File: src/rtl/lzrw1_pkg.sv
// Shared LZRW1 item definitions, field widths and packer state encoding.
package lzrw1_pkg;

   localparam int LEN_W  = 4;
   localparam int OFF_W  = 12;
   localparam int BYTE_W = 8;

   typedef struct packed {
      logic              copy;
      logic [BYTE_W-1:0] lit;
      logic [LEN_W-1:0]  length;
      logic [OFF_W-1:0]  offset;
   } item_t;

   typedef enum logic [1:0] {
      FILL    = 2'd0,
      CTRL_LO = 2'd1,
      CTRL_HI = 2'd2,
      DATA    = 2'd3
   } state_e;

endpackage

File: src/rtl/lzrw1_item_encoder.sv
// Maps one LZRW1 item to its on-stream bytes: a literal is one byte,
// a copy is {length, offset[11:8]} followed by offset[7:0].
module lzrw1_item_encoder
   import lzrw1_pkg::*;
(
   input  item_t       item_i,
   output logic [7:0]  byte0_o,
   output logic [7:0]  byte1_o,
   output logic [1:0]  nbytes_o
);

   always_comb begin
      byte0_o  = item_i.lit;
      byte1_o  = 8'h00;
      nbytes_o = 2'd1;
      if (item_i.copy) begin
         byte0_o  = {item_i.length, item_i.offset[OFF_W-1:8]};
         byte1_o  = item_i.offset[7:0];
         nbytes_o = 2'd2;
      end
   end

endmodule

File: src/rtl/lzrw1_group_packer.sv
// Collects LZRW1 items into a group, then emits the control word (low byte
// first) followed by the buffered item bytes in acceptance order.
//
// state   | meaning
// FILL    | accepting items into the group buffer
// CTRL_LO | emitting control[7:0]
// CTRL_HI | emitting control[15:8] (16-item groups only)
// DATA    | emitting buffered bytes up to the byte count
module lzrw1_group_packer
   import lzrw1_pkg::*;
#(
   parameter int GROUP_ITEMS = 16
) (
   input  logic        clock,
   input  logic        reset,
   input  logic        in_valid,
   output logic        in_ready,
   input  logic        in_copy,
   input  logic [7:0]  in_byte,
   input  logic [3:0]  in_length,
   input  logic [11:0] in_offset,
   input  logic        in_last,
   output logic        out_valid,
   input  logic        out_ready,
   output logic [7:0]  out_data,
   output logic        out_last,
   output logic        busy
);

   localparam int DEPTH = 2 * GROUP_ITEMS;
   localparam int AW    = $clog2(DEPTH);
   localparam int BW    = $clog2(DEPTH + 1);
   localparam int CW    = $clog2(GROUP_ITEMS);
   localparam int IW    = $clog2(GROUP_ITEMS + 1);

   state_e                 state_q, state_d;
   logic [IW-1:0]          item_cnt_q, item_cnt_d;
   logic [BW-1:0]          byte_cnt_q, byte_cnt_d;
   logic [BW-1:0]          rd_ptr_q, rd_ptr_d;
   logic [GROUP_ITEMS-1:0] ctrl_q, ctrl_d;
   logic                   last_q, last_d;
   logic [7:0]             data_buf_q [DEPTH];

   item_t          in_item;
   logic [7:0]     enc_b0, enc_b1;
   logic [1:0]     enc_n;
   logic           in_fire, out_fire, rd_final;
   logic [IW-1:0]  item_next;
   logic [AW-1:0]  wr_idx, wr_idx1;
   logic [15:0]    ctrl_ext;

   assign in_item = '{copy: in_copy, lit: in_byte, length: in_length, offset: in_offset};

   lzrw1_item_encoder u_enc (
      .item_i   (in_item),
      .byte0_o  (enc_b0),
      .byte1_o  (enc_b1),
      .nbytes_o (enc_n)
   );

   assign in_fire   = in_valid & in_ready;
   assign out_fire  = out_valid & out_ready;
   assign item_next = item_cnt_q + IW'(1);
   assign rd_final  = (rd_ptr_q + BW'(1)) == byte_cnt_q;
   assign wr_idx    = byte_cnt_q[AW-1:0];
   assign wr_idx1   = wr_idx + AW'(1);
   assign busy      = (state_q != FILL);

   always_comb begin
      state_d    = state_q;
      item_cnt_d = item_cnt_q;
      byte_cnt_d = byte_cnt_q;
      rd_ptr_d   = rd_ptr_q;
      ctrl_d     = ctrl_q;
      last_d     = last_q;
      in_ready   = 1'b0;
      out_valid  = 1'b0;
      out_data   = 8'h00;
      out_last   = 1'b0;
      ctrl_ext   = 16'h0000;
      ctrl_ext[GROUP_ITEMS-1:0] = ctrl_q;

      case (state_q)
         FILL: begin
            in_ready = 1'b1;
            if (in_fire) begin
               ctrl_d[item_cnt_q[CW-1:0]] = in_copy;
               item_cnt_d = item_next;
               byte_cnt_d = byte_cnt_q + BW'(enc_n);
               if (item_next == IW'(GROUP_ITEMS) || in_last) begin
                  state_d = CTRL_LO;
                  last_d  = in_last;
               end
            end
         end
         CTRL_LO: begin
            out_valid = 1'b1;
            out_data  = ctrl_ext[7:0];
            if (out_fire) begin
               rd_ptr_d = '0;
               state_d  = (GROUP_ITEMS == 16) ? CTRL_HI : DATA;
            end
         end
         CTRL_HI: begin
            out_valid = 1'b1;
            out_data  = ctrl_ext[15:8];
            if (out_fire) state_d = DATA;
         end
         DATA: begin
            out_valid = 1'b1;
            out_data  = data_buf_q[rd_ptr_q[AW-1:0]];
            out_last  = last_q & rd_final;
            if (out_fire) begin
               if (rd_final) begin
                  // Group fully drained: start the next one from a clean slate.
                  state_d    = FILL;
                  item_cnt_d = '0;
                  byte_cnt_d = '0;
                  rd_ptr_d   = '0;
                  ctrl_d     = '0;
                  last_d     = 1'b0;
               end else begin
                  rd_ptr_d = rd_ptr_q + BW'(1);
               end
            end
         end
         default: state_d = FILL;
      endcase
   end

   always_ff @(posedge clock) begin
      if (reset) begin
         state_q    <= FILL;
         item_cnt_q <= '0;
         byte_cnt_q <= '0;
         rd_ptr_q   <= '0;
         ctrl_q     <= '0;
         last_q     <= 1'b0;
      end else begin
         state_q    <= state_d;
         item_cnt_q <= item_cnt_d;
         byte_cnt_q <= byte_cnt_d;
         rd_ptr_q   <= rd_ptr_d;
         ctrl_q     <= ctrl_d;
         last_q     <= last_d;
      end
   end

   // Buffer contents are only meaningful below byte_cnt_q, so no reset here.
   always_ff @(posedge clock) begin
      if (in_fire) begin
         data_buf_q[wr_idx] <= enc_b0;
         if (enc_n == 2'd2) data_buf_q[wr_idx1] <= enc_b1;
      end
   end

endmodule
File: config.mk
export PLATFORM = ihp-sg13g2
export DESIGN_NAME = lzrw1_group_packer
export DESIGN_NICKNAME = d
export VERILOG_FILES = /design/src/rtl/lzrw1_pkg.sv /design/src/rtl/lzrw1_item_encoder.sv /design/src/rtl/lzrw1_group_packer.sv
export SDC_FILE = /design/constraint.sdc
export NUM_CORES = 1
export LEC_CHECK = 0
export ABC_AREA = 1
export BUFFER_PORTS_ARGS = -buffer_cell sg13g2_buf_2
export CORE_MARGIN = 20
export CORE_UTILIZATION = 45
export CTS_CLUSTER_DIAMETER = 120
export CTS_CLUSTER_SIZE = 6
export DETAILED_ROUTE_END_ITERATION = 12
export PLACE_DENSITY = 0.63
export SLEW_MARGIN = 20
export SYNTH_ARGS = -nofsm -noshare
export SYNTH_HDL_FRONTEND = slang
export SYNTH_SLANG_ARGS = --single-unit
File: constraint.sdc
create_clock -name clock -period 2.14 [get_ports clock]
set_input_delay 0 -clock clock [delete_from_list [all_inputs] [get_ports clock]]
set_output_delay 0 -clock clock [all_outputs]
set_load 0.1 [all_outputs]
; After elaboration in Yosys (flattened, before gate mapping)
; Memory sizes are Yosys's and may differ from the RTL's. A register that Yosys moved wholly into a read port is not among the register bits.
; Index checks and enable logic that the tools add are counted.
[op_classes]
n_eq_ne = 12
n_lt_le_gt_ge = 2
muxes = 45
n_bitwise = 3
n_addsub = 4
reduce_logical = 11
[ops]
columns = op, count
row1 = 16-bit 2-to-1 mux, 3
row2 = 6-bit 2-to-1 mux, 6
row3 = 16-bit one-hot mux with 2 select lines, 1
row4 = 5-bit 2-to-1 mux, 5
row5 = 6-bit one-hot mux with 2 select lines, 2
row6 = 8-bit one-hot mux with 3 select lines, 1
row7 = 16-bit bitwise mux, 1
row8 = 8-bit 2-to-1 mux, 2
row9 = 2-bit 2-to-1 mux, 7
row10 = 1-bit 2-to-1 mux, 13
row11 = "2-bit inequality test, second input constant", 6
row12 = "5-bit by 1-bit adder with 5-bit output, second input constant", 2
row13 = 5-bit one-hot mux with 2 select lines, 1
row14 = 2-bit one-hot mux with 4 select lines, 1
row15 = "6-bit by 1-bit adder with 6-bit output, second input constant", 1
row16 = 6-bit by 2-bit adder with 6-bit output, 1
row17 = "2-bit == test, second input constant", 3
row18 = 6-bit == test, 1
row19 = 6-bit AND reduction, 1
row20 = 2-bit nonzero test, 3
row21 = "5-bit == test, second input constant", 1
row22 = "4-bit by 5-bit less-than comparator with 1-bit output, second input constant", 1
row23 = 5-bit AND reduction, 1
row24 = 1-bit demux with 4-bit select, 1
row25 = other kinds (10), 12
[totals]
reg_bits = 36
elab_cells = 84
n_memories = 1
ram_bits = 256
out_inout_bits = 12
[memory_table]
columns = name, words, word_bits, rd, rd_ports_with_merged_regs, wr, line
row1 = data_buf_q, 32, 8, 1, 1, 2, lzrw1_group_packer.sv:42  ; logic [7:0] data_buf_q [DEPTH];

; Longest topological paths before layout
; Gate-level depths: netlist of the first run.
[logic_depth]
depth_word = 8
depth_mapped = 18
depth_no_buf = 15

; Hierarchy
; From an unflattened synthesis of the first run, not the netlist that was laid out.
[unflattened]
cells_unflattened = 2252
hier_area_um2 = 31721.2
[modules_own_cells]
columns = mod, instances, cells_each, area_per_inst_um2
row1 = lzrw1_group_packer, 1, 2208, 31314.8
row2 = lzrw1_item_encoder, 1, 44, 406.4

; Worst setup path after synthesis of the first run
; No wires, ideal clock.
[synth_path]
kind = register to register
startpoint = reg state_q[1]
endpoint = mem data_buf_q[27][0]
arrival_time_ns = 1.670
path_buffers = 4
setup_time_ns = 0.127
t_required_ns = 2.013
stages_incl_launch_ff = 16
path_slack_ns = 0.343
cell_sequence = dfrbpq_1 buf_8 nor2_2 nand2_2 buf_8 nor3_2 inv_4 nor2_1 buf_8 inv_4 nor2_1 buf_8 inv_4 o21ai_1 o21ai_1 o21ai_1
[synth_rtl]
columns = item, line
row1 = start: declaration, lzrw1_group_packer.sv:36  ; state_e state_q, state_d;
row2 = start signal: assignment, lzrw1_group_packer.sv:140  ; state_q <= state_d;
row3 = end: declaration, lzrw1_group_packer.sv:42

==> run summary, run 1 <==
Setup Skew: 12.1 ps
Share of cells above drive strength 1: 11.0%
Hold path start: out_ready
RSZ-0062 raised after global routing: yes
Multi-input combinational cell area: 12800 um^2
Hold EP: state_q[0]
Initial drt markers: 1245
CP max-delay cell: o21ai_1
Sequential Area: 14600 um^2
Layout Cells excl Fill: 2686
Main synth FF type: dfrbpq_1
Row cnt: 69
CTS tree: built
GRT Total Usage: 11.8%
GPL Wtd Cong: 0.542
Cts bufs inserted: 59
Status: finished clean
Reg-to-reg critical path endpoint: data_buf_q[3][2]
Tap Cells: 0
# fillers: 4048
Max_cap viols: 0
Pin count of the biggest net entering global routing: 9
Crit end category: output port
Antenna Nets Post-Route: 0
Seq/Total Area, Yosys: 45.5%
First-pass GRT wire length: 125000 um
Drt total wl: 86000 um
Final design utilization: 53.4%
FF-to-FF setup slack: 200 ps
Distinct cell type count after synthesis: 31
Worst VDD drop: 14700 uV
CTS Buffer Depth: 3
Gate Count Post-Synth: 2247
Area Overhead vs Synth: 16.0%
WHS Path Cells: 7
R2R cell count: 12
Avg WL per Cell: 32.0 um
Max-fanout violation count: 0
Routed wl Metal4: 5880 um
Starting density of the core: 46.1%
Synthesized area: 32000 um^2
Worst skew pair latency: 350 ps
Vias per Instance: 6.35
Drt pass-1 iters: 6
Final setup viols: 0
Metal2 Wirelength: 38900 um
Worst Hold Class: input pin to register
Power Density: 417 nW/um^2
Die Y: 307 um
CP required: 2140 ps
Min Tclk post-route: 2030 ps
Hold WS: 70.7 ps
Post-CTS setup buffers: 0
Yosys Warn Count: 1
Reg2reg start: byte_cnt_q[0]
Tcrit/Tclk final: 94.9%
Fmax: 0.492 GHz
Fin. max-slew vios: 0
Cell mode on critical path: o21ai_1
Residual DRC: 0
Yosys top cell by area: dfrbpq_1
Global route overflow: 0
Metal3 WL post-DR: 40900 um
Num Clock Sinks: 297
Crit path DAT: 2030 ps
Port Buffer Count: 41
H-tree depth: 3
Critical Path Start Type: register
Final HPWL DP: 66100 um
Die Wd: 307 um
Max stage delay on crit path: 250 ps
Area share of the largest cell type after synthesis: 45.5%
Synth Register Bits: 297
Clk pin slew, worst setup/hold paths: 20 ps
Most numerous cell in the Yosys netlist: o21ai_1
Worst-Margin Slew: 520 ps
Top cells by count, synth: 429 x o21ai_1, 297 x dfrbpq_1, 276 x inv_1
Worst setup path class: register to output port
Ports: 42
Worst-path cell chain: buf_4, buf_8, buf_4, buf_8, o21ai_1, a22oi_1, nand2_2, nand3_1, nand2_1, o21ai_1, o21ai_1, buf_16
Largest cells by area after synthesis: dfrbpq_1 45%, o21ai_1 12%, a22oi_1 6.9%, a21oi_1 5.5%, nand2_1 5.3%
Critical path fanouts, max: 7
Vias post-DR: 17000
Post-placement cell count: 2611
Core ar.: 69500 um^2
Leakage power: 2.21 uW
Root Driver: buf_8
Final Power: 15500 uW
Die Area: 94100 um^2
Number of global-route vias before repair: 16700
Mapped Avg Cell Area: 14.2 um^2
Rel. slew slack: 79.3%
Nets: 2711
Initial antenna violation count: 0
Final hold vios: 0
N_diodes: 0
worst max-delay path by stage:
stage / cells after the start / startpoint / end
6_report: 12 / register / out_data[6]
5_1_grt: 12 / register / out_data[6]
4_1_cts: 11 / register / out_data[0]
3_5_place_dp: 12 / byte_cnt_q[0] / data_buf_q[3][2]
3_3_place_gp: 12 / byte_cnt_q[0] / data_buf_q[5][4]
2_1_floorplan: 15 / state_q[1] / data_buf_q[27][0]
kinds of logic (layout without fill, tap and decap cells):
group / count (synthesis) / count (layout) / synth area share [%]
AO/OA/AOI/OAI: 839 / 839 / 25.1
XOR/XNOR: 2 / 2 / 0.0907
buffers and inverters: 549 / 692 / 14.7
flip-flops: 297 / 297 / 45.5
multiplexers: 1 / 1 / 0.0567
other: 1 / 297 / 0.0227
AND/OR/NAND/NOR: 558 / 558 / 14.6
layout by cell type, fill, tap and decap left out, drive strengths merged:
cell type / Yosys / layout
buf: 212 / 346
a221oi: 9 / 9
dlygate4sd3: 0 / 9
nor2b: 1 / 1
nor3: 18 / 18
dfrbpq: 297 / 297
xor2: 1 / 1
nand2: 261 / 261
inv: 337 / 337
o21ai: 429 / 429
mux2: 1 / 1
nand4: 2 / 2
nor2: 144 / 144
tiehi: 1 / 297
nand2b: 25 / 25
and3: 2 / 2
a22oi: 205 / 205
nand3b: 11 / 11
xnor2: 1 / 1
a21oi: 194 / 194
nand3: 94 / 94
a21o: 2 / 2
metal layers:
metal / vias up / track usage, % / part of all wire (%)
Metal1: 8330 / - / -
Metal2: 7967 / 26.8 / 45
Metal3: 719 / 20.3 / 47
Metal4: 33 / 0.546 / 6.8
Metal5: - / 0.0765 / 0.45
area by class of cell:
type,instances,area share (%)
Timing Repair Buffer,289,7.31
Sequential cell,297,39.2
Multi-Input combinational cell,1400,34.4
Clock buffer,66,7.48
Tie cell,297,5.81
Inverter,337,5.79
where the power goes:
| part | switching, uW | internal (uW) |
|---|---|---|
| sequential | 151 | 7720 |
| combinational | 1100 | 471 |
| clock | 1930 | 4110 |
| total | 3190 | 12300 |
repair_timing:
action | 4_1_cts | 5_1_grt
gates resized for setup | 1 | 31
hold buffers | 9 | 0
pin swaps | 1 | 14
hold endpoints to repair | 36 | 0
endpoints found under the setup margin | 1 | 7
worst max-delay path: cells and delay by family (launching register included):
family / cells / cell delay [ps]
compound gates: 4 / 710
buf+inv: 5 / 560
simple gates: 3 / 240
flops: 1 / 180
registers in the layout, summed over array words and instances, names as in the netlist, named ones only:
signal      cells
ctrl_ext       16
rd_ptr_q        6
item_cnt_q      5
byte_cnt_q      6
state_q         2
last_q          1
data_buf_q    256
stage by stage:
step / worst slack [ps] / cell area [um^2] / TNS (ps)
finish: 109 / 37100 / 0
global route: -14.8 / 37100 / -17.4
CTS: 40.2 / 37000 / 0
detailed placement: 249 / 34100 / 0
global placement: 330 / 34100 / 0
floorplan: 343 / 34200 / 0
Note: power is estimated with default switching activity, not from simulation.
==> run 2, diff against run 1 <==
--- a/config.mk
+++ b/config.mk
@@ -12,7 +12,8 @@
 export CTS_CLUSTER_DIAMETER = 120
 export CTS_CLUSTER_SIZE = 6
 export DETAILED_ROUTE_END_ITERATION = 12
-export PLACE_DENSITY = 0.63
+export PLACE_DENSITY_LB_ADDON = 0.1
+export REMOVE_ABC_BUFFERS = 1
 export SLEW_MARGIN = 20
 export SYNTH_ARGS = -nofsm -noshare
 export SYNTH_HDL_FRONTEND = slang
==> run summary, run 2 (same netlist as run 1, synthesis figures left out) <==
Cts bufs inserted: 59 (unchanged)
RSZ-0062 raised after global routing: no (was yes)
Starting density of the core: 46.1% (unchanged)
Rel. slew slack: 82.0% (was 79.3%)
CP max-delay cell: o21ai_1 (unchanged)
Leakage power: 2.20 uW (was 2.21 uW)
Multi-input combinational cell area: 12800 um^2 (about the same)
Power Density: 417 nW/um^2 (about the same)
Core ar.: 69500 um^2 (unchanged)
Critical path fanouts, max: 6 (was 7)
Vias per Instance: 6.29 (was 6.35)
Design area: 37200 um^2 (was 37100 um^2)
Setup tns final: 0 ps (unchanged)
Fin worst setup slack: 127 ps (was 109 ps)
Area Overhead vs Synth: 16.1% (was 16.0%)
Number of global-route vias before repair: 16600 (was 16700)
Row cnt: 69 (unchanged)
Fmax: 0.497 GHz (was 0.492 GHz)
CTS tree: built (unchanged)
Avg WL per Cell: 32.1 um (was 32.0 um)
Max FFs per register: 256 (unchanged)
Final HPWL DP: 67100 um (was 66100 um)
Crit path DAT: 2010 ps (was 2030 ps)
Worst Hold Class: input pin to register (unchanged)
Worst VDD drop: 11200 uV (was 14700 uV)
First-pass GRT wire length: 126000 um (was 125000 um)
Crit end category: output port (unchanged)
Critical Path Start Type: register (unchanged)
Setup Skew: 7.84 ps (was 12.1 ps)
Worst setup path class: register to output port (unchanged)
Antenna Nets Post-Route: 0 (unchanged)
# fillers: 4080 (was 4048)
Sequential Area: 14600 um^2 (unchanged)
Max-fanout violation count: 0 (unchanged)
Cell mode on critical path: o21ai_1 (unchanged)
CTS Buffer Depth: 3 (unchanged)
Fin. max-slew vios: 0 (unchanged)
H-tree depth: 3 (unchanged)
Most frequent cells in the layout: 429 x o21ai_1, 297 x tiehi, 296 x dfrbpq_1, 273 x inv_1, 231 x nand2_1 (was 429 x o21ai_1, 297 x tiehi, 296 x dfrbpq_1, 275 x inv_1, 230 x nand2_1)
Post-placement cell count: 2621 (was 2611)
Drt total wl: 86500 um (was 86000 um)
Post-placement setup slack: 183 ps (was 249 ps)
N_diodes: 0 (unchanged)
Tap Cells: 0 (unchanged)
Die Area: 94100 um^2 (unchanged)
Residual DRC: 0 (unchanged)
GRT Total Usage: 11.9% (was 11.8%)
Initial drt markers: 1232 (was 1245)
CP required: 2140 ps (about the same)
Die Y: 307 um (unchanged)
Pin count of the biggest net entering global routing: 9 (unchanged)
Global route overflow: 0 (unchanged)
Worst skew pair latency: 350 ps (about the same)
Root Driver: buf_8 (unchanged)
Initial antenna violation count: 0 (unchanged)
Tcrit/Tclk final: 94.1% (was 94.9%)
Top reg by flops: data_buf_q (unchanged)
GPL Wtd Cong: 0.556 (was 0.542)
Status: finished clean (unchanged)
DP Area: 34100 um^2 (about the same)
Layout Cells excl Fill: 2697 (was 2686)
Top delay family on crit path: compound AO/OA/AOI/OAI gates (unchanged)
Max stage delay on crit path: 250 ps (about the same)
Bufs and invs on worst path: 4 (was 5)
Share of cells above drive strength 1: 11.0% (about the same)
Commonest non-fill, non-tap cell in the layout: o21ai_1 (unchanged)
Nets: 2722 (was 2711)
Final setup viols: 0 (unchanged)
Ports: 42 (unchanged)
Die Wd: 307 um (unchanged)
Worst-path cell chain: buf_4, buf_2, buf_1, nand2_1, o21ai_1, a22oi_1, a21oi_1, a21oi_2, a21o_1, o21ai_1, buf_16 (was buf_4, buf_8, buf_4, buf_8, o21ai_1, a22oi_1, nand2_2, nand3_1, nand2_1, o21ai_1, o21ai_1, buf_16)
Hold WS: 42.2 ps (was 70.7 ps)
Clk pin slew, worst setup/hold paths: 30 ps (was 20 ps)
Min Tclk post-route: 2010 ps (was 2030 ps)
Num Clock Sinks: 297 (unchanged)
Vias post-DR: 17000 (about the same)
Final hold vios: 0 (unchanged)
Drt pass-1 iters: 4 (was 6)
Port Buffer Count: 41 (unchanged)
Worst-Margin Slew: 451 ps (was 520 ps)
Max_cap viols: 0 (unchanged)
run 2: cell count changes in the layout (fill, tap and decap cells not counted):
cell and change:
buf_1 +9, buf_2 +3, inv_2 +3, inv_1 -2
buf_16 -1, inv_4 -1, nand2_1 +1, nand2_2 -1
nor3_1 +1, nor3_2 -1
run 2: layout make-up:
type | count | share of cell area (%)
flip-flops and latches | 297 | 39.2
multi-input cells | 1400 | 34.4
clock buffers | 66 | 7.47
repair buffers | 300 | 7.43
tie cells | 297 | 5.80
inverters | 337 | 5.79
run 2: stage by stage:
stage / util (%) / power [uW]
5_1_grt: 53.5 / 15900
3_3_place_gp: 49.1 / 9430
4_1_cts: 53.3 / 15500
3_5_place_dp: 49.1 / 9460
6_report: 53.5 / 15500
2_1_floorplan: - / 8760
run 2: worst paths after layout:
path,start,endpoint,slack [ps],depth (start not counted)
setup / recovery,register,out_data[3],130,11
hold / removal,out_ready,state_q[0],40,7
setup reg to reg,byte_cnt_q[0],data_buf_q[4][4],150,12
hold reg to reg,data_buf_q[16][7],data_buf_q[16][7],290,2
run 2: report_power, final:
| group | switching (uW) | total (uW) | internal, uW |
|---|---|---|---|
| Combinational | 1090 | 1560 | 471 |
| Clock | 1950 | 6060 | 4110 |
| Sequential | 160 | 7880 | 7720 |
| Total | 3190 | 15500 | 12300 |
run 2: metal layers:
layer	up-vias	part of all wire [%]	GRT usage (%)	wire length, um
Metal1	8355	-	-	-
Metal4	20	5.6	0.323	4880
Metal2	7911	46	27.3	39700
Metal3	687	48	20.7	41800
Metal5	-	0.16	0	138
run 2: worst min-delay path: cells and delay by family:
family	cells	cell delay [ps]
and+or+nand+nor	5	240
buffers and inverters	1	70
AOI/OAI and AO/OA	1	50
run 2: repair_timing:
item | CTS | global route
setup buffers | 0 | 1
hold buffers | 9 | 0
pin swaps | 1 | 11
hold endpoints to repair | 40 | 0
resized for setup | 5 | 32
setup endpoints to repair | 6 | 8
